Note: the PDK is modified. The flow below ran on IHP SG13G2 with a modified .lib file, in which the cells' delays, pin capacitances and power were randomly rescaled. The results are therefore not those of the original IHP SG13G2. The other PDK files (.lef, .gds, wire RC) are unchanged.

## config.mk

```make
export PLATFORM = ihp-sg13g2
export DESIGN_NAME = display_value_reg
export DESIGN_NICKNAME = d
export VERILOG_FILES = /design/src/rtl/display_pkg.sv /design/src/rtl/bcd_dabble_step.sv /design/src/rtl/display_value_reg.sv
export SDC_FILE = /design/constraint.sdc
export NUM_CORES = 1
export LEC_CHECK = 0
export BUFFER_PORTS_ARGS = -buffer_cell sg13g2_buf_4
export CORE_AREA = 20 20 171 174
export DETAILED_ROUTE_END_ITERATION = 16
export DIE_AREA = 0 0 191 194
export HOLD_SLACK_MARGIN = 0.06
export LIB_FILES = /design/modified/sg13g2_stdcell_typ_1p20V_25C.lib
export SLEW_MARGIN = 15
export SYNTH_ARGS = -nofsm -noshare
export SYNTH_HDL_FRONTEND = slang
export SYNTH_SLANG_ARGS = --single-unit
```

## constraint.sdc

```tcl
create_clock -name clk -period 1.9 [get_ports clk]
set_input_delay 0.285 -clock clk [delete_from_list [all_inputs] [get_ports clk]]
set_output_delay 0.285 -clock clk [all_outputs]
set_load 0.02 [all_outputs]
```

## src/rtl/display_pkg.sv

```systemverilog
// Shared constants, FSM state type and helper functions for the display value register.
// Used by display_value_reg and bcd_dabble_step.
package display_pkg;

   localparam logic [31:0] DATA_OFS      = 32'h0000_0000;
   localparam logic [31:0] CTRL_OFS      = 32'h0000_0004;
   localparam logic [19:0] DEC_MAX       = 20'd999999;
   localparam int unsigned CONV_BITS_DEF = 20;
   localparam int unsigned BCD_W         = 24;
   localparam int unsigned CNT_W         = 5;

   typedef enum logic [0:0] {
      IDLE    = 1'b0,
      CONVERT = 1'b1
   } conv_state_t;

   // Largest value six decimal digits can show; anything larger is clamped to it.
   function automatic logic [31:0] saturate_dec(input logic [31:0] value);
      logic [31:0] sat;
      if (value > {12'h000, DEC_MAX}) begin
         sat = {12'h000, DEC_MAX};
      end else begin
         sat = value;
      end
      return sat;
   endfunction

   function automatic logic [3:0] add3_if_ge5(input logic [3:0] digit);
      logic [3:0] res;
      if (digit >= 4'd5) begin
         res = digit + 4'd3;
      end else begin
         res = digit;
      end
      return res;
   endfunction

endpackage

```

## src/rtl/bcd_dabble_step.sv

```systemverilog
// One double-dabble iteration: add 3 to every BCD digit >= 5,
// then shift {bcd, bin} left by one bit.
module bcd_dabble_step
   import display_pkg::*;
#(
   parameter int unsigned BIN_W = CONV_BITS_DEF
) (
   input  logic [BCD_W-1:0] bcd_in,
   input  logic [BIN_W-1:0] bin_in,
   output logic [BCD_W-1:0] bcd_out,
   output logic [BIN_W-1:0] bin_out
);

   logic [BCD_W-1:0] adj_s;
   logic             unused_msb_s;

   // Per-digit correction ahead of the shift.
   always_comb begin
      adj_s = {BCD_W{1'b0}};
      for (int i = 0; i < int'(BCD_W / 4); i++) begin
         adj_s[4*i +: 4] = add3_if_ge5(bcd_in[4*i +: 4]);
      end
   end

   // The top digit never exceeds 4 for in-range operands, so its MSB shifts out as zero.
   assign unused_msb_s = adj_s[BCD_W-1];
   assign bcd_out      = {adj_s[BCD_W-2:0], bin_in[BIN_W-1]};
   assign bin_out      = {bin_in[BIN_W-2:0], 1'b0};

endmodule

```

## src/rtl/display_value_reg.sv

```systemverilog
// Memory-mapped display value register with hex and sequential binary-to-BCD decimal modes.
// Optional readback mux enabled by defining DISPLAY_READBACK_EN.
module display_value_reg
   import display_pkg::*;
#(
   parameter logic [31:0] BASE_ADDR = 32'h0000_0400,
   parameter int unsigned CONV_BITS = CONV_BITS_DEF
) (
   input  logic              clk,
   input  logic              rst_n,
   input  logic              we,
   input  logic [31:0]       addr,
   input  logic [31:0]       wdata,
   output logic              busy,
   output logic              mode_dec,
   output logic [BCD_W-1:0]  data_to_display,
   output logic [31:0]       rdata
);

   localparam logic [CNT_W-1:0] CNT_LAST = CNT_W'(CONV_BITS - 1);

   conv_state_t            state_r;
   conv_state_t            state_nxt_s;
   logic                   busy_r;
   logic                   mode_dec_r;
   logic [BCD_W-1:0]       disp_r;
   logic [BCD_W-1:0]       bcd_r;
   logic [CONV_BITS-1:0]   bin_r;
   logic [CNT_W-1:0]       cnt_r;

   logic                   data_wr_s;
   logic                   ctrl_wr_s;
   logic                   load_s;
   logic                   done_s;
   logic [CONV_BITS-1:0]   operand_s;
   logic [BCD_W-1:0]       step_bcd_s;
   logic [CONV_BITS-1:0]   step_bin_s;

   assign data_wr_s = we && (addr == (BASE_ADDR + DATA_OFS));
   assign ctrl_wr_s = we && (addr == (BASE_ADDR + CTRL_OFS));
   assign operand_s = CONV_BITS'(saturate_dec(wdata));

   bcd_dabble_step #(
      .BIN_W   (CONV_BITS)
   ) u_step (
      .bcd_in  (bcd_r),
      .bin_in  (bin_r),
      .bcd_out (step_bcd_s),
      .bin_out (step_bin_s)
   );

   // Next-state decode; a DATA write always takes priority over finishing a conversion.
   always_comb begin
      state_nxt_s = state_r;
      load_s      = 1'b0;
      done_s      = 1'b0;
      case (state_r)
         IDLE: begin
            if (data_wr_s && mode_dec_r) begin
               state_nxt_s = CONVERT;
               load_s      = 1'b1;
            end else begin
               state_nxt_s = IDLE;
            end
         end
         CONVERT: begin
            if (data_wr_s) begin
               if (mode_dec_r) begin
                  state_nxt_s = CONVERT;
                  load_s      = 1'b1;
               end else begin
                  state_nxt_s = IDLE;
               end
            end else if (cnt_r == CNT_LAST) begin
               state_nxt_s = IDLE;
               done_s      = 1'b1;
            end else begin
               state_nxt_s = CONVERT;
            end
         end
         default: begin
            state_nxt_s = IDLE;
         end
      endcase
   end

   // FSM state and busy flag.
   always_ff @(posedge clk or negedge rst_n) begin
      if (!rst_n) begin
         state_r <= IDLE;
         busy_r  <= 1'b0;
      end else begin
         state_r <= state_nxt_s;
         busy_r  <= (state_nxt_s == CONVERT);
      end
   end

   // Mode bit; changing it never disturbs a running conversion.
   always_ff @(posedge clk or negedge rst_n) begin
      if (!rst_n) begin
         mode_dec_r <= 1'b0;
      end else if (ctrl_wr_s) begin
         mode_dec_r <= wdata[0];
      end else begin
         mode_dec_r <= mode_dec_r;
      end
   end

   // Converter datapath: load a fresh operand or advance one iteration.
   always_ff @(posedge clk or negedge rst_n) begin
      if (!rst_n) begin
         bin_r <= {CONV_BITS{1'b0}};
         bcd_r <= {BCD_W{1'b0}};
         cnt_r <= {CNT_W{1'b0}};
      end else if (load_s) begin
         bin_r <= operand_s;
         bcd_r <= {BCD_W{1'b0}};
         cnt_r <= {CNT_W{1'b0}};
      end else if (state_r == CONVERT) begin
         bin_r <= step_bin_s;
         bcd_r <= step_bcd_s;
         cnt_r <= cnt_r + 5'd1;
      end else begin
         bin_r <= bin_r;
         bcd_r <= bcd_r;
         cnt_r <= cnt_r;
      end
   end

   // Visible value: only whole hex words or finished BCD results are ever loaded.
   always_ff @(posedge clk or negedge rst_n) begin
      if (!rst_n) begin
         disp_r <= {BCD_W{1'b0}};
      end else if (data_wr_s && !mode_dec_r) begin
         disp_r <= wdata[BCD_W-1:0];
      end else if (done_s) begin
         disp_r <= step_bcd_s;
      end else begin
         disp_r <= disp_r;
      end
   end

   assign busy            = busy_r;
   assign mode_dec        = mode_dec_r;
   assign data_to_display = disp_r;

`ifdef DISPLAY_READBACK_EN
   // Combinational readback of the two registers.
   always_comb begin
      rdata = 32'h0000_0000;
      if (addr == (BASE_ADDR + DATA_OFS)) begin
         rdata = {8'h00, disp_r};
      end else if (addr == (BASE_ADDR + CTRL_OFS)) begin
         rdata = {30'h0000_0000, busy_r, mode_dec_r};
      end else begin
         rdata = 32'h0000_0000;
      end
   end
`else
   assign rdata = 32'h0000_0000;
`endif

endmodule

```

## ihp-sg13g2_excerpts/config.mk

```make
# Excerpt of ihp-sg13g2/config.mk
# The design's config.mk overrides what is set with ?=.
export DONT_USE_CELLS += \
sg13g2_lgcp_1 \
sg13g2_sighold \
sg13g2_slgcp_1 \
sg13g2_dfrbp_2
export MIN_ROUTING_LAYER    ?= Metal2
export MAX_ROUTING_LAYER    ?= Metal5
```

## ihp-sg13g2_excerpts/tech.lef

```lef
# Excerpt of ihp-sg13g2/lef/sg13g2_tech.lef
LAYER Metal1
  TYPE ROUTING ;
  DIRECTION HORIZONTAL ;
  PITCH 0.42 ;
  WIDTH 0.16 ;
END Metal1
LAYER Metal2
  TYPE ROUTING ;
  DIRECTION VERTICAL ;
  PITCH 0.48 ;
  WIDTH 0.20 ;
END Metal2
LAYER Metal3
  TYPE ROUTING ;
  DIRECTION HORIZONTAL ;
  PITCH 0.42 ;
  WIDTH 0.20 ;
END Metal3
LAYER Metal4
  TYPE ROUTING ;
  DIRECTION VERTICAL ;
  PITCH 0.48 ;
  WIDTH 0.20 ;
END Metal4
LAYER Metal5
  TYPE ROUTING ;
  DIRECTION HORIZONTAL ;
  PITCH 0.42 ;
  WIDTH 0.20 ;
END Metal5
# Excerpt of ihp-sg13g2/lef/sg13g2_stdcell.lef
SITE CoreSite
  CLASS CORE ;
  SIZE 0.48 BY 3.78 ;
END CoreSite
```

## ihp-sg13g2_excerpts/setRC.tcl

```tcl
# Excerpt of ihp-sg13g2/setRC.tcl
# Resistance in kohm and capacitance in pF, per um of wire. Final timing uses extracted values instead.
set_layer_rc -layer Metal2 -resistance 2.53519E-03 -capacitance 1.69121E-04
set_layer_rc -layer Metal3 -resistance 1.54329E-03 -capacitance 1.82832E-04
set_layer_rc -layer Metal4 -resistance 6.31424E-04 -capacitance 1.66454E-04
set_layer_rc -layer Metal5 -resistance 6.84051E-04 -capacitance 8.57431E-05
set_wire_rc -signal -resistance 2.07259E-03 -capacitance 1.73072E-04
set_wire_rc -clock -resistance 2.48603E-03 -capacitance 1.44812E-04
```

## ihp-sg13g2_excerpts/modified/cells.lib

```liberty
/* modified .lib (not the original values) */
/* An excerpt, not the whole library; the values are the modified ones that the flow read. It holds,
   for a selection of cell families, the type with the most total area after synthesis of the first
   run. It also covers part of the worst setup path after layout of the first run. Some of that
   path's arcs have their delay table, with only the index points near the path's slews and loads.
   Where several tables fit an arc's edges, the slowest sets its delay; tables that set no delay on
   this path are left out. The other tables are samples, cut to their first index points. Other
   cells, attributes and tables are omitted. */
/* /design/modified/sg13g2_stdcell_typ_1p20V_25C.lib (modified) */
library (sg13g2_stdcell_typ_1p20V_25C) {
  delay_model : table_lookup;
  capacitive_load_unit (1,pf);
  leakage_power_unit : "1pW";
  time_unit : "1ns";
  voltage_unit : "1V";
  nom_voltage : 1.2;
  power_lut_template (POWER_7x7ds1) {
    variable_1 : input_transition_time;
    variable_2 : total_output_net_capacitance;
  }
  lu_table_template (TIMING_DELAY_7x7ds1) {
    variable_1 : input_net_transition;
    variable_2 : total_output_net_capacitance;
  }
  power_lut_template (passive_POWER_7x1ds1) {
    variable_1 : input_transition_time;
  }
  cell (sg13g2_a221oi_1) {
    area : 14.5152;
    cell_leakage_power : 132.599;
    pin (Y) {
      direction : "output";
      function : "!((A1*A2)+(B1*B2)+C1)";
      timing () {
        related_pin : "A2";
        timing_sense : negative_unate;
        timing_type : combinational;
        when : "(A1 * B1 * !B2 * !C1)";
        cell_rise (TIMING_DELAY_7x7ds1) {
          index_1 ("0.0966, 0.174");
          index_2 ("0.001, 0.0234");
          values ( \
            "0.177177, 0.416266", \
            "0.201645, 0.444134" \
          );
        }
      }
      internal_power () {
        related_pin : "C1";
        rise_power (POWER_7x7ds1) {
          index_1 ("0.0186, 0.0966, 0.174");
          index_2 ("0.001, 0.0234, 0.039");
          values ( \
            "0.00284555, 0.00308414, 0.00308493", \
            "0.00273615, 0.00290166, 0.00292807", \
            "0.00283892, 0.00290544, 0.00288263" \
          );
        }
      }
    }
    pin (A1) {
      direction : "input";
      capacitance : 0.00370819;
    }
    pin (A2) {
      direction : "input";
      capacitance : 0.00375309;
    }
    pin (B1) {
      direction : "input";
      capacitance : 0.00365566;
    }
    pin (B2) {
      direction : "input";
      capacitance : 0.00377574;
    }
    pin (C1) {
      direction : "input";
      capacitance : 0.00356988;
    }
  }
  cell (sg13g2_and2_1) {
    area : 9.072;
    cell_leakage_power : 154.123;
    pin (X) {
      direction : "output";
      function : "(A*B)";
    }
    pin (A) {
      direction : "input";
      capacitance : 0.00259341;
    }
    pin (B) {
      direction : "input";
      capacitance : 0.00258684;
    }
  }
  cell (sg13g2_and4_1) {
    area : 14.5152;
    pin (X) {
      direction : "output";
      function : "(A*B*C*D)";
      timing () {
        related_pin : "C";
        timing_sense : positive_unate;
        timing_type : combinational;
        cell_rise (TIMING_DELAY_7x7ds1) {
          index_1 ("0.0966, 0.174");
          index_2 ("0.001, 0.0234, 0.039");
          values ( \
            "0.209901, 0.316786, 0.374948", \
            "0.237518, 0.345873, 0.404192" \
          );
        }
      }
    }
    pin (A) {
      direction : "input";
      capacitance : 0.00241717;
    }
    pin (B) {
      direction : "input";
      capacitance : 0.00254571;
    }
    pin (C) {
      direction : "input";
      capacitance : 0.00254101;
    }
    pin (D) {
      direction : "input";
      capacitance : 0.00254913;
    }
  }
  cell (sg13g2_buf_1) {
    area : 7.2576;
    cell_leakage_power : 97.079;
    pin (X) {
      direction : "output";
      function : "A";
    }
    pin (A) {
      direction : "input";
      capacitance : 0.00258026;
    }
  }
  cell (sg13g2_buf_4) {
    area : 14.5152;
    pin (X) {
      direction : "output";
      function : "A";
      timing () {
        related_pin : "A";
        timing_sense : positive_unate;
        timing_type : combinational;
        cell_fall (TIMING_DELAY_7x7ds1) {
          index_1 ("0.0186, 0.0966, 0.174");
          index_2 ("0.001, 0.0936");
          values ( \
            "0.0599468, 0.12158", \
            "0.0958513, 0.158453", \
            "0.119544, 0.184148" \
          );
        }
      }
    }
    pin (A) {
      direction : "input";
      capacitance : 0.00422045;
    }
  }
  cell (sg13g2_dfrbpq_1) {
    area : 48.9888;
    cell_leakage_power : 464.57;
    pin (Q) {
      direction : "output";
      function : "IQ";
      timing () {
        related_pin : "CLK";
        timing_sense : non_unate;
        timing_type : rising_edge;
        cell_rise (TIMING_DELAY_7x7ds1) {
          index_1 ("0.0186, 0.0966");
          index_2 ("0.001, 0.0234, 0.039");
          values ( \
            "0.24072, 0.341196, 0.407903", \
            "0.29858, 0.399941, 0.466826" \
          );
        }
      }
    }
    pin (CLK) {
      direction : "input";
      capacitance : 0.00252041;
      internal_power () {
        rise_power (passive_POWER_7x1ds1) {
          index_1 ("0.0186, 0.0966, 0.174");
          values ( \
            "0.00905838, 0.00874161, 0.00876326" \
          );
        }
      }
    }
    pin (D) {
      direction : "input";
      capacitance : 0.00129185;
    }
    pin (RESET_B) {
      direction : "input";
      capacitance : 0.00462886;
    }
    ff (IQ,IQN) {
      clear : "RESET_B'";
      clocked_on : "CLK";
      next_state : "D";
    }
  }
  cell (sg13g2_inv_1) {
    area : 5.4432;
    cell_leakage_power : 45.9923;
    pin (Y) {
      direction : "output";
      function : "!(A)";
      timing () {
        related_pin : "A";
        timing_sense : negative_unate;
        timing_type : combinational;
        cell_rise (TIMING_DELAY_7x7ds1) {
          index_1 ("0.0186, 0.0966, 0.174");
          index_2 ("0.001, 0.0234");
          values ( \
            "0.0248833, 0.102725", \
            "0.0481984, 0.154129", \
            "0.0598458, 0.194846" \
          );
        }
      }
    }
    pin (A) {
      direction : "input";
      capacitance : 0.00289612;
    }
  }
  cell (sg13g2_mux2_1) {
    area : 18.144;
    cell_leakage_power : 211.852;
    pin (X) {
      direction : "output";
      function : "(!S*A0)+(S*A1)";
      timing () {
        related_pin : "S";
        timing_sense : positive_unate;
        timing_type : combinational;
        when : "(!A0 * A1)";
        cell_fall (TIMING_DELAY_7x7ds1) {
          index_1 ("0.174, 0.3294");
          index_2 ("0.001, 0.0234");
          values ( \
            "0.189612, 0.269197", \
            "0.229417, 0.312991" \
          );
        }
      }
    }
    pin (A0) {
      direction : "input";
      capacitance : 0.00241908;
    }
    pin (A1) {
      direction : "input";
      capacitance : 0.00250961;
    }
    pin (S) {
      direction : "input";
      capacitance : 0.00439377;
    }
  }
  cell (sg13g2_nand2b_1) {
    area : 9.072;
    cell_leakage_power : 136.335;
    pin (Y) {
      direction : "output";
      function : "!(!A_N*B)";
    }
    pin (A_N) {
      direction : "input";
      capacitance : 0.00208523;
    }
    pin (B) {
      direction : "input";
      capacitance : 0.00281359;
    }
  }
  cell (sg13g2_nand4_1) {
    area : 10.8864;
    pin (Y) {
      direction : "output";
      function : "!(A*B*C*D)";
      timing () {
        related_pin : "C";
        timing_sense : negative_unate;
        timing_type : combinational;
        cell_fall (TIMING_DELAY_7x7ds1) {
          index_1 ("0.0186, 0.0966");
          index_2 ("0.001, 0.0234, 0.039");
          values ( \
            "0.0958195, 0.311108, 0.459341", \
            "0.126856, 0.347393, 0.496131" \
          );
        }
      }
    }
    pin (A) {
      direction : "input";
      capacitance : 0.00267006;
    }
    pin (B) {
      direction : "input";
      capacitance : 0.00279962;
    }
    pin (C) {
      direction : "input";
      capacitance : 0.00281704;
    }
    pin (D) {
      direction : "input";
      capacitance : 0.00278939;
    }
  }
  cell (sg13g2_nor2_1) {
    area : 7.2576;
    cell_leakage_power : 92.0451;
    pin (Y) {
      direction : "output";
      function : "!(A+B)";
    }
    pin (A) {
      direction : "input";
      capacitance : 0.0040137;
    }
    pin (B) {
      direction : "input";
      capacitance : 0.00385316;
    }
  }
  cell (sg13g2_nor4_2) {
    area : 21.7728;
    pin (Y) {
      direction : "output";
      function : "!(A+B+C+D)";
      timing () {
        related_pin : "A";
        timing_sense : negative_unate;
        timing_type : combinational;
        cell_rise (TIMING_DELAY_7x7ds1) {
          index_1 ("0.0186, 0.0966, 0.174");
          index_2 ("0.001, 0.0468");
          values ( \
            "0.117876, 0.409281", \
            "0.14486, 0.436847", \
            "0.162513, 0.457553" \
          );
        }
      }
    }
    pin (A) {
      direction : "input";
      capacitance : 0.00760172;
    }
    pin (B) {
      direction : "input";
      capacitance : 0.00754665;
    }
    pin (C) {
      direction : "input";
      capacitance : 0.00748712;
    }
    pin (D) {
      direction : "input";
      capacitance : 0.00730484;
    }
  }
  cell (sg13g2_o21ai_1) {
    area : 9.072;
    cell_leakage_power : 149.435;
    pin (Y) {
      direction : "output";
      function : "!((A1+A2)*B1)";
      timing () {
        related_pin : "A1";
        timing_sense : negative_unate;
        timing_type : combinational;
        cell_rise (TIMING_DELAY_7x7ds1) {
          index_1 ("0.0186, 0.0966");
          index_2 ("0.001, 0.0234, 0.039");
          values ( \
            "0.0614942, 0.205737, 0.304505", \
            "0.0877204, 0.235549, 0.334578" \
          );
        }
      }
      internal_power () {
        related_pin : "B1";
        rise_power (POWER_7x7ds1) {
          index_1 ("0.0186, 0.0966");
          index_2 ("0.001, 0.0234");
          values ( \
            "0.000845809, 0.0011023", \
            "0.000769212, 0.00098442" \
          );
        }
      }
    }
    pin (A1) {
      direction : "input";
      capacitance : 0.00293325;
    }
    pin (A2) {
      direction : "input";
      capacitance : 0.00290632;
    }
    pin (B1) {
      direction : "input";
      capacitance : 0.00279238;
    }
  }
  cell (sg13g2_or2_1) {
    area : 9.072;
    cell_leakage_power : 106.852;
    pin (X) {
      direction : "output";
      function : "(A+B)";
      timing () {
        related_pin : "A";
        timing_sense : positive_unate;
        timing_type : combinational;
        cell_rise (TIMING_DELAY_7x7ds1) {
          index_1 ("0.0186, 0.0966, 0.174");
          index_2 ("0.001, 0.0234");
          values ( \
            "0.0467844, 0.101543", \
            "0.0776302, 0.132823", \
            "0.0975225, 0.153437" \
          );
        }
      }
    }
    pin (A) {
      direction : "input";
      capacitance : 0.00249344;
    }
    pin (B) {
      direction : "input";
      capacitance : 0.00232009;
    }
  }
  cell (sg13g2_tielo) {
    area : 7.2576;
    cell_leakage_power : 83.3011;
    pin (L_LO) {
      direction : "output";
      function : "0";
    }
  }
  cell (sg13g2_xnor2_1) {
    area : 14.5152;
    cell_leakage_power : 260.988;
    pin (Y) {
      direction : "output";
      function : "!(A^B)";
      timing () {
        related_pin : "A";
        timing_sense : non_unate;
        timing_type : combinational;
        cell_rise (TIMING_DELAY_7x7ds1) {
          index_1 ("0.0186, 0.0966");
          index_2 ("0.001, 0.0234, 0.039");
          values ( \
            "0.0718029, 0.246068, 0.364778", \
            "0.108158, 0.28853, 0.40772" \
          );
        }
      }
    }
    pin (A) {
      direction : "input";
      capacitance : 0.00489096;
    }
    pin (B) {
      direction : "input";
      capacitance : 0.00442683;
    }
  }
}
```

Results with the modified .lib:
# --- Use of the excerpt's cells after synthesis of the first run ---
synth_cell_usage:
  columns: ["lib_cell", "count", "area_um2"]
  rows:
  - ["dfrbpq_1", 75, 3674.2]
  - ["a221oi_1", 36, 522.5]
  - ["o21ai_1", 41, 372.0]
  - ["nor2_1", 51, 370.1]
  - ["buf_1", 49, 355.6]
  - ["mux2_1", 17, 308.4]
  - ["nand2b_1", 23, 208.7]
  - ["xnor2_1", 8, 116.1]
  - ["nor4_2", 5, 108.9]
  - ["inv_1", 19, 103.4]
  - ["and2_1", 9, 81.6]
  - ["buf_4", 5, 72.6]
  - ["or2_1", 7, 63.5]
  - ["and4_1", 4, 58.1]
  - ["nand4_1", 2, 21.8]
  - ["tielo", 1, 7.3]
  - ["types not in the excerpt (13)", 143, 1382.0]
  - ["total", 495, 7826.8]

# --- Cell delays on the worst setup path of the routed design of the first run ---
# With extracted wires. A load is pins plus wire; the timer also models wire resistance, so a delay can differ from the table's value at that load.
layout_launch:
  path_type: "input-to-reg"
  port_arrival_ns: 0.2850
layout_arcs:
  columns: ["lib_cell", "arc", "edge_in_out", "input_wire_delay_ns", "input_slew_ns", "load_pF", "arc_delay_ns", "out_arrival_ns"]
  rows:
  - ["buf_4", "A -> X", "fall -> fall", 0.0001, 0.0002, 0.0116, 0.0585, 0.3436]
  - ["nor4_2", "A -> Y", "fall -> rise", 0.0002, 0.0222, 0.0095, 0.1731, 0.5169]
  - ["and4_1", "C -> X", "rise -> rise", 0.0001, 0.1455, 0.0086, 0.2638, 0.7808]
  - ["nand4_1", "C -> Y", "rise -> fall", 0.0001, 0.0762, 0.0194, 0.2988, 1.0796]
  - ["mux2_1", "S -> X", "fall -> fall", 0.0005, 0.2905, 0.0084, 0.2468, 1.3269]
  - ["buf_1", "A -> X", "fall -> fall", 0.0000, 0.0609, 0.0451, 0.1671, 1.4941]
  - ["a221oi_1", "A2 -> Y", "fall -> rise", 0.0015, 0.1387, 0.0054, 0.2376, 1.7333]
layout_path_end:
  t_arrival_ns: 1.7333
  t_required_ns: 1.9532
  path_slack_ns: 0.2199

Results with the modified .lib:
==> results.txt, run 1 <==
----------------------------------------------------
[CTS]
  TritonCTS sink count ... 75
  Cell at the root of the clock tree ... sg13g2_buf_8
  H-tree lvl count ... 4
  CTS tree ... done
  Later-pin clock latency in the skew report ... 0.30 ns
  Cts hold-fix bufs ... 0
  Clock buffer count from CTS ... 17
  Max Root-Sink Buffers ... 2
  Clock slew at reported path FFs ... 0.03 ns
  PostCTS Resize Cnt ... 0
  Post-CTS setup buffers ... 0

[Cells and area]
  Fill cell total of the finished layout ... 1364
  Area occupied by multi-input gates ... around 3400 um^2
  Flip-flop and latch area ... approximately 3700 um^2
  Number of antenna repair diodes ... 0
  Post-route cell area ... 10100 um^2
  Fraction of layout cells with a size suffix above 1 ... 0.198
  Final Net Count ... between 700 and 800
  Leading cell type in the layout, fill and taps excluded ... sg13g2_buf_4
  Layout overhead on the synthesized area ... 29.5%
  Non-filler instance count after layout ... 642
  Top library cells by usage in the layout, fill and taps aside ... 95 x sg13g2_buf_4, 75 x sg13g2_dfrbpq_1, 64 x sg13g2_buf_1, 51 x sg13g2_nor2_1, 41 x sg13g2_o21ai_1

[Timing]
  Slew headroom ... 0.864
  Final Max Slew Viols ... 0
  Fmax ... roughly 600 MHz
  Worst Setup Slack, final ... 0.220 ns
  RSZ-0062 raised after global routing ... no
  Final hold slack ... around 0.22 ns
  Endpoints failing hold ... 0
  Final period util ... 0.884
  Worst setup skew after layout ... 0.00412 ns
  Setup TNS Final ... 0 ns
  Measured slew at the worst slew-check pin ... 0.341 ns
  Shortest clock period the worst path allows after layout ... 1.68 ns
  Max-fanout violation count ... 1
  # setup viols final ... 0

[GRT]
  All-layer global routing usage ... 0.0721
  GRT overflow ... 0
  Global-route wire length before repair ... 29500 um
  Number of global-route vias before repair ... 4125
  Pin count of the biggest net entering global routing ... 17
  Initial antenna violation count ... 0

[Route]
  Routed length per instance ... about 30 um
  DRC violations left ... 0
  Detail Route Antenna Nets ... 0
  Detailed-router iteration count before antenna repair ... 4
  Vias ... 4016
  Final routed wirelength across all metal layers ... 19600 um
  Vias/cell ... ~6.3
  Number of DRC markers in iteration 0 ... 212

[Logic synthesis]
  Fraction of the yosys area taken by sequential cells ... 0.469
  Number of synthesis warnings ... 1
  Synthesized netlist cell count ... between 400 and 500
  Count of state elements after synthesis ... 75
  Mapped cell area ... 7830 um^2
  Distinct cell type count of the synthesized netlist ... 29
  Syn Area/Cell ... 15.8 um^2

[Floorplanning]
  Die Footprint ... 37100 um^2
  Count of standard-cell rows ... 40
  Die Wd ... 191 um
  Starting utilization of the core area ... 0.343
  Core footprint ... roughly 23000 um^2
  Tapcells ... 0
  Ports placed on the boundary ... 125
  Die height ... between 150 and 200 um

[Critical path]
  Type of the setup path with the least slack ... primary input to flip-flop
  Peak fanout along the critical path ... 7
  Crit. End Element ... flip-flop
  Setup slack of the worst register-to-register path ... 0.27 ns
  Worst r2r path cells ... 7
  CP startpoint kind ... primary input
  First element of the critical path ... addr[29]
  Worst setup path endpoint ... data_to_display[2]$_DFFE_PN0P_
  Data arrival time of the critical path ... 1.73 ns
  Start of the worst register-to-register path ... cnt_r[0]$_DFFE_PN0P_
  Endpoint of the worst register-to-register path ... data_to_display[6]$_DFFE_PN0P_
  CP Data Required Time ... 1.95 ns

[Place]
  Hpwl dp ... 16100 um
  Quantity of I/O buffers inserted on ports ... 92
  Final estimated routing congestion in global placement ... ~0.57
  Setup WS pre-CTS ... -0.0415 ns
  Cell area after placement ... approximately 9300 um^2
  Post-Place Cells ... 620

[Outcome]
  Outcome ... finished, violations left
  Failing checks ... max-fanout violations

[Pwr]
  Worst supply voltage drop on vdd ... 6.20 mV
  Pwr per Cell Area ... 327 nW/um^2
  Leak Pwr ... 1160 nW

[Worst hold path]
  Tightest Hold Check Type ... primary input to flip-flop

[Run]
  Max-cap viol count ... 0

----------------------------------------------------
[synth_stat cells]
cell	number	area [um^2]
sg13g2_a21o_1	4	50.8
sg13g2_and4_1	4	58.1
sg13g2_nor4_2	5	109
sg13g2_nand4_1	2	21.8
sg13g2_nor2b_1	18	163
sg13g2_and2_1	9	81.6
sg13g2_buf_1	49	356
sg13g2_inv_1	19	103
sg13g2_and3_1	2	25.4
sg13g2_and3_2	2	25.4
sg13g2_or2_1	7	63.5
sg13g2_nand2_1	20	145
sg13g2_buf_8	3	70.8
sg13g2_tielo	1	7.26
sg13g2_xor2_1	2	29.0
sg13g2_dfrbpq_1	75	3670
sg13g2_nor2_1	51	370
sg13g2_buf_4	5	72.6
sg13g2_mux2_1	17	308
sg13g2_nor4_1	7	76.2
sg13g2_a21oi_1	39	354
sg13g2_nand3_1	5	45.4
sg13g2_a221oi_1	36	523
sg13g2_nand2b_1	23	209
sg13g2_o21ai_1	41	372
sg13g2_xnor2_1	8	116
sg13g2_buf_2	11	99.8
sg13g2_nor3_1	16	145
sg13g2_a22oi_1	14	152
[registers in the layout, summed over array words and instances, names as in the netlist]
name and flops:
mode_dec 1, busy 1, data_to_display 24, bcd_r 24, cnt_r 5, bin_r 20
[layout make-up]
type	instances	area share
Sequential cell	75	0.363
Inverter	19	0.0102
Multi-Input combinational cell	332	0.340
Clock buffer	22	0.0775
Timing Repair Buffer	162	0.187
Tie cell	32	0.0229
[power by group]
part	switching [W]	internal, W
sequential	0.00000000000149	0.00166
clock	0.000541	0.000968
combinational	0.0000802	0.0000554
total	0.000621	0.00269
[per-stage QoR]
| step | util | power [W] |
|---|---|---|
| global route | 0.445 | 0.00340 |
| CTS | 0.445 | 0.00333 |
| detailed placement | 0.410 | 0.00181 |
| global placement | 0.410 | 0.00181 |
| floorplan | - | 0.00172 |
| finish | 0.445 | 0.00331 |
[worst max-delay path, stage by stage]
cell and delay [ns]:
sg13g2_buf_4 0.06, sg13g2_nor4_2 0.17, sg13g2_and4_1 0.26, sg13g2_nand4_1 0.30, sg13g2_mux2_1 0.25, sg13g2_buf_1 0.17, sg13g2_a221oi_1 0.24
[layer usage]
layer   wire [um]  GRT usage  up-vias
Metal5          0          0        -
Metal4        537   0.000248        0
Metal3       8600      0.113       93
Metal2      10500      0.185     1883
Metal1          -          -     2040
[worst min path at each step]
stage,start,to,slack [ns],depth (start not counted)
final,wdata[12],bin_r[12]$_DFFE_PN0P_,0.22,3
after global routing,wdata[20],data_to_display[20]$_DFFE_PN0P_,0.21,3
after CTS,wdata[20],data_to_display[20]$_DFFE_PN0P_,0.20,3
after detailed placement,data_to_display[19]$_DFFE_PN0P_,data_to_display[19]$_DFFE_PN0P_,0.42,2
after global placement,data_to_display[19]$_DFFE_PN0P_,data_to_display[19]$_DFFE_PN0P_,0.42,2
after floorplan,rst_n,bcd_r[0]$_DFFE_PN0P_,0.43,0
[cells by family (layout without fill, tap and decap cells)]
group | count (synthesis) | in the layout | synth area share
other cells | 1 | 32 | 0.000927
xor+xnor | 10 | 10 | 0.0185
mux | 17 | 17 | 0.0394
simple gates | 171 | 171 | 0.197
compound gates | 134 | 134 | 0.185
buf+inv | 87 | 203 | 0.0897
flops | 75 | 75 | 0.469
(Power assumes the default switching activity.)
==> inputs of run 2 (changes only) <==
Settings changed: CORE_AREA 20 20 171 174 to 20 20 147 163, DIE_AREA 0 0 191 194 to 0 0 167 183, PLACE_DENSITY set to 0.69.
Results with the modified .lib:
==> run 2 against run 1 <==
Net effect:
- the run still ends with max-fanout violations unresolved
- power is 0.15% higher
- global-route usage rose by 1.2 points
- combinational power down 3%
- clock skew rose by 0.010 ns
- utilization grew 13 points
- final area fell by 0.34%
- clock power barely moved
- cell count shrank 0.78%
- maximum frequency grew 3.5%
==> results.txt, run 2 (synthesis gave the netlist of run 1 again) <==
----------------------------------------------------
[Outcome]
  Outcome ... finished, violations left
  Failing checks ... max-fanout violations

[Route]
  Vias/cell ... 6.34
  DRC violations left ... 0
  Number of DRC markers in iteration 0 ... 259
  Vias ... 4040
  Final routed wirelength across all metal layers ... 18600 um
  Detail Route Antenna Nets ... 0
  Detailed-router iteration count before antenna repair ... 4
  Routed length per instance ... 29.2 um

[Floorplanning]
  Starting utilization of the core area ... 0.442
  Ports placed on the boundary ... about 130
  Tapcells ... 0
  Die height ... between 150 and 200 um
  Die Wd ... 167 um
  Count of standard-cell rows ... 37
  Die Footprint ... 30600 um^2
  Core footprint ... 17700 um^2

[Critical path]
  Crit path max-delay cell type ... sg13g2_and4_1
  Most prevalent standard cell on the critical path ... sg13g2_and4_1
  Type of the setup path with the least slack ... primary input to flip-flop
  CP startpoint kind ... primary input
  Crit-path max cell delay ... roughly 0.31 ns
  Worst r2r path cells ... 7
  Peak fanout along the critical path ... 8
  Crit. End Element ... flip-flop
  CP Data Required Time ... 1.99 ns
  Data arrival time of the critical path ... 1.72 ns
  Critical path cell sequence ... buf_4, nor4_2, and4_1, and4_1, buf_2, buf_1, a221oi_1, a21oi_1

[Pwr]
  Power after layout ... 0.00331 W
  Leak Pwr ... approximately 720 nW
  Worst supply voltage drop on vdd ... roughly 9.5 mV
  Pwr per Cell Area ... around 330 nW/um^2

[Place]
  Final estimated routing congestion in global placement ... approximately 0.57
  Cell area after placement ... roughly 9300 um^2
  Hpwl dp ... 15100 um
  Quantity of I/O buffers inserted on ports ... 92

[GRT]
  Number of global-route vias before repair ... about 4.2k
  All-layer global routing usage ... 0.0840
  GRT overflow ... 0
  Initial antenna violation count ... 0
  Global-route wire length before repair ... between 20000 and 30000 um
  Pin count of the biggest net entering global routing ... 17

[Timing]
  Max-fanout violation count ... 1
  # setup viols final ... 0
  Final period util ... 0.855
  Fmax ... 616 MHz
  Worst setup skew after layout ... 0.0144 ns
  Slew headroom ... 0.857
  Endpoints failing hold ... 0
  Setup TNS Final ... 0 ns
  Final Max Slew Viols ... 0
  RSZ-0062 raised after global routing ... no
  Measured slew at the worst slew-check pin ... 0.358 ns
  Final hold slack ... 0.211 ns
  Shortest clock period the worst path allows after layout ... 1.62 ns

[Cells and area]
  Post-route cell area ... 10100 um^2
  Flip-flop and latch area ... 3670 um^2
  Top library cells by usage in the layout, fill and taps aside ... 97 x sg13g2_buf_4, 75 x sg13g2_dfrbpq_1, 56 x sg13g2_buf_1, 51 x sg13g2_nor2_1, 41 x sg13g2_o21ai_1
  Final Net Count ... 701
  Leading cell type in the layout, fill and taps excluded ... sg13g2_buf_4
  Layout overhead on the synthesized area ... 29.0%
  Final core area utilization ... 0.570
  Fill cell total of the finished layout ... 956
  Number of antenna repair diodes ... 0
  Area occupied by multi-input gates ... 3440 um^2
  Fraction of layout cells with a size suffix above 1 ... 0.204

[CTS]
  PostCTS Resize Cnt ... 0
  CTS tree ... done
  H-tree lvl count ... 4
  Cts hold-fix bufs ... 0
  Clock slew at reported path FFs ... 0.03 ns
  Max Root-Sink Buffers ... 2
  Post-CTS setup buffers ... 0
  Clock buffer count from CTS ... 17
  Cell at the root of the clock tree ... sg13g2_buf_8
  TritonCTS sink count ... 75
  Later-pin clock latency in the skew report ... 0.31 ns

[Worst hold path]
  Tightest Hold Check Type ... primary input to flip-flop
  Worst Hold Path Cells ... 3

[Run]
  Max-cap viol count ... 0

----------------------------------------------------
[run 2: worst max-delay path, delay by kind of cell]
kind	cells	cell delay [ns]
buffers and inverters	3	0.40
and+or+nand+nor	3	0.75
AOI/OAI and AO/OA	2	0.29
[run 2: area by class of cell]
| class | instances | area share |
|---|---|---|
| flip-flops and latches | 75 | 0.364 |
| tie cells | 32 | 0.0230 |
| multi-input cells | 332 | 0.341 |
| repair buffers | 157 | 0.184 |
| inverters | 19 | 0.0102 |
| clock buffers | 22 | 0.0778 |
[run 2: path summary, 6_finish.rpt]
kind	end	slack, ns	start
min reg2reg	data_to_display[22]$_DFFE_PN0P_	0.42	data_to_display[22]$_DFFE_PN0P_
max in group asynchronous	bcd_r[2]$_DFFE_PN0P_	1.06	rst_n
min	bin_r[8]$_DFFE_PN0P_	0.21	wdata[8]
min in group asynchronous	data_to_display[15]$_DFFE_PN0P_	0.24	rst_n
max	bin_r[16]$_DFFE_PN0P_	0.28	addr[29]
max reg2reg	bin_r[1]$_DFFE_PN0P_	0.29	busy$_DFF_PN0_
[run 2: per-stage QoR]
| step | worst slack [ns] | instances |
|---|---|---|
| final | 0.276 | 637 |
| after global routing | 0.184 | 637 |
| after CTS | 0.274 | 637 |
| after detailed placement | -0.0119 | 615 |
| after global placement | 0.0627 | 615 |
| after floorplan | 0.289 | 526 |
[run 2: where the power goes]
| group | switching, W | internal [W] |
|---|---|---|
| Clock | 0.000550 | 0.000968 |
| Sequential | 0.00000000000151 | 0.00166 |
| Combinational | 0.0000769 | 0.0000547 |
| Total | 0.000627 | 0.00269 |
[run 2: per-layer routing]
| layer | vias up | routed length, um | GRT usage | share of wire |
|---|---|---|---|---|
| Metal4 | 0 | 730 | 0.00178 | 0.039 |
| Metal1 | 2041 | - | - | - |
| Metal5 | - | 0 | 0 | 0 |
| Metal3 | 115 | 8180 | 0.129 | 0.44 |
| Metal2 | 1884 | 9670 | 0.216 | 0.52 |
==> inputs of run 3 (changes only) <==
Settings changed: ABC_AREA set to 1, CORE_AREA 20 20 147 163 to 20 20 152 168, DIE_AREA 0 0 167 183 to 0 0 172 188, PLACE_DENSITY 0.69 to 0.68.
Results with the modified .lib:
==> run 3 against run 2 <==
Net effect:
- the run still ends with max-fanout violations unresolved
- synthesized area increased by 6.9%
- cell count increased by 24%
- register-to-register slack about the same
- critical endpoint is now cnt_r[4]$_DFFE_PN0P_
- largest power group unchanged
==> results.txt, run 3 <==
----------------------------------------------------
[Route]
  Number of DRC markers in iteration 0 ... 218
  Vias ... 4436
  DRC violations left ... 0
  Detailed-router iteration count before antenna repair ... 4
  Routed length per instance ... 24.6 um
  Vias/cell ... between 5 and 6
  Final routed wirelength across all metal layers ... 19500 um
  Detail Route Antenna Nets ... 0

[Timing]
  Worst setup skew after layout ... 0.00699 ns
  Slew headroom ... 0.879
  Shortest clock period the worst path allows after layout ... roughly 1.6 ns
  Measured slew at the worst slew-check pin ... 0.303 ns
  Endpoints failing hold ... 0
  Final Max Slew Viols ... 0
  # setup viols final ... 0
  Max-fanout violation count ... 1
  RSZ-0062 raised after global routing ... no
  Setup TNS Final ... 0 ns
  Final period util ... 0.843
  Fmax ... 624 MHz

[Run]
  Max-cap viol count ... 0

[Logic synthesis]
  Cell types with the highest counts after synthesis ... 149 x sg13g2_nand2_1, 98 x sg13g2_o21ai_1, 78 x sg13g2_nor2_1, 77 x sg13g2_inv_1, 75 x sg13g2_dfrbpq_1
  Most instantiated flip-flop cell in the synthesis netlist ... sg13g2_dfrbpq_1
  Most used standard cell by instance count after synthesis ... sg13g2_nand2_1
  Post-synth top area cell ... sg13g2_dfrbpq_1
  Largest cells by area after synthesis ... sg13g2_dfrbpq_1 44%, sg13g2_nand2_1 13%, sg13g2_o21ai_1 11%
  Mapped cell area ... roughly 8400 um^2
  Distinct cell type count of the synthesized netlist ... 25
  Syn Area/Cell ... 12.8 um^2
  Count of state elements after synthesis ... 75
  Number of synthesis warnings ... 1
  Share of the synthesized area in the top cell type ... 0.439
  Fraction of the yosys area taken by sequential cells ... 0.439
  Synthesized netlist cell count ... between 600 and 700

[Cells and area]
  Layout overhead on the synthesized area ... 26.3%
  Top library cells by usage in the layout, fill and taps aside ... 149 x sg13g2_nand2_1, 98 x sg13g2_o21ai_1, 92 x sg13g2_buf_4, 78 x sg13g2_nor2_1, 77 x sg13g2_inv_1
  Post-route cell area ... 10600 um^2
  Fraction of layout cells with a size suffix above 1 ... 0.169
  Leading cell type in the layout, fill and taps excluded ... sg13g2_nand2_1
  Flip-flop and latch area ... 3670 um^2
  Area occupied by multi-input gates ... 3690 um^2
  Fill cell total of the finished layout ... 1062
  Final Net Count ... 855
  Number of antenna repair diodes ... 0

[Worst hold path]
  Tightest Hold Check Type ... primary input to flip-flop
  Start point of the worst hold path ... wdata[0]

[Floorplanning]
  Die Footprint ... between 30000 and 40000 um^2
  Ports placed on the boundary ... between 100 and 150
  Tapcells ... 0
  Count of standard-cell rows ... 38
  Core footprint ... 18900 um^2
  Die Wd ... 172 um
  Die height ... 188 um
  Starting utilization of the core area ... 0.443

[Pwr]
  Worst supply voltage drop on vdd ... around 14 mV
  Pwr per Cell Area ... 316 nW/um^2
  Leak Pwr ... about 770 nW
  Power after layout ... 0.00334 W

[Place]
  Cell area after placement ... 9790 um^2
  Hpwl dp ... 16100 um
  Final estimated routing congestion in global placement ... 0.542
  Quantity of I/O buffers inserted on ports ... between 90 and 100

[CTS]
  TritonCTS sink count ... 75
  Clock buffer count from CTS ... 17
  Cts hold-fix bufs ... 0
  Later-pin clock latency in the skew report ... 0.30 ns
  Cell at the root of the clock tree ... sg13g2_buf_8
  PostCTS Resize Cnt ... 0
  CTS tree ... done
  Post-CTS setup buffers ... 0
  Max Root-Sink Buffers ... 2
  H-tree lvl count ... 4
  Clock slew at reported path FFs ... approximately 0.03 ns

[Critical path]
  Critical path cell sequence ... buf_1, inv_1, nor3_1, nand2_1, xor2_1, nor2_1
  Crit-path leading delay family ... simple AND/OR/NAND/NOR gates
  Crit path max-delay cell type ... sg13g2_dfrbpq_1
  Type of the setup path with the least slack ... flip-flop to flip-flop
  Crit-path max cell delay ... 0.36 ns
  First element of the critical path ... busy$_DFF_PN0_
  Peak fanout along the critical path ... 7
  Start of the worst register-to-register path ... busy$_DFF_PN0_
  Crit. End Element ... flip-flop
  CP Data Required Time ... 2.00 ns
  Crit path buffers/inverters ... 2
  CP startpoint kind ... flip-flop
  Data arrival time of the critical path ... 1.70 ns

[GRT]
  Initial antenna violation count ... 0
  GRT overflow ... 0
  All-layer global routing usage ... 0.0833
  Number of global-route vias before repair ... around 4.6k
  Pin count of the biggest net entering global routing ... 17
  Global-route wire length before repair ... 30400 um

[Outcome]
  Outcome ... finished, violations left
  Failing checks ... max-fanout violations

----------------------------------------------------
-- run 3: changes by cell type after synthesis, moves of 14 or more --
| cell | before | now |
|---|---|---|
| sg13g2_nand2b_1 | 23 | 5 |
| sg13g2_nand4_1 | 2 | 18 |
| sg13g2_a22oi_1 | 14 | 0 |
| sg13g2_o21ai_1 | 41 | 98 |
| sg13g2_inv_1 | 19 | 77 |
| sg13g2_nand2_1 | 20 | 149 |
| sg13g2_a221oi_1 | 36 | 0 |
| sg13g2_mux2_1 | 17 | 0 |
| sg13g2_nand3_1 | 5 | 25 |
| sg13g2_a21oi_1 | 39 | 7 |
| sg13g2_nor2_1 | 51 | 78 |
-- run 3: stage by stage --
stage	util	setup WS (ns)	instances	hold WS (ns)
finish	0.560	0.299	791	0.221
CTS	0.560	0.302	791	0.216
floorplan	-	0.426	683	0.381
detailed placement	0.518	0.0309	769	0.402
global placement	0.518	0.103	769	0.405
global route	0.560	0.163	791	0.215
-- run 3: worst paths after layout --
check | to | slack (ns) | depth (start not counted)
setup / recovery | cnt_r[4]$_DFFE_PN0P_ | 0.30 | 6
setup reg to reg | cnt_r[4]$_DFFE_PN0P_ | 0.30 | 6
min in group asynchronous | bcd_r[16]$_DFFE_PN0P_ | 0.26 | 1
max in group asynchronous | data_to_display[9]$_DFFE_PN0P_ | 1.10 | 3
hold reg to reg | bcd_r[23]$_DFFE_PN0P_ | 0.42 | 2
hold / removal | mode_dec$_DFFE_PN0P_ | 0.22 | 3
-- run 3: power by group --
group	switching, W	internal (W)
logic	0.000101	0.0000605
clock network	0.000554	0.000967
registers	0.000000000131	0.00165
total	0.000654	0.00268
-- run 3: tightest hold or removal path: stages --
cell	delay, ns
sg13g2_buf_4	0.06
sg13g2_nor2_1	0.07
sg13g2_a21oi_1	0.04
-- run 3: kinds of logic (layout without fill, tap and decap cells) --
family	Yosys count	in the layout	synth area share
AOI/OAI and AO/OA	109	109	0.120
xor gates and xnor gates	12	12	0.0208
buffers and inverters	141	249	0.120
DFF	75	75	0.439
other	1	32	0.000867
and+or+nand+nor	314	314	0.300
-- run 3: per-layer routing --
| layer | routed length [um] | up-vias | part of all wire | global-route usage |
|---|---|---|---|---|
| Metal3 | 7840 | 100 | 0.40 | 0.121 |
| Metal2 | 10900 | 1991 | 0.56 | 0.220 |
| Metal4 | 731 | 0 | 0.037 | 0.00219 |
| Metal5 | 0 | - | 0 | 0 |
| Metal1 | - | 2345 | - | - |
-- run 3: layout make-up --
type                    count  area share
flip-flops and latches     75       0.348
repair buffers            146       0.164
multi-input cells         435       0.349
inverters                  81      0.0431
clock buffers              22      0.0743
tie cells                  32      0.0220
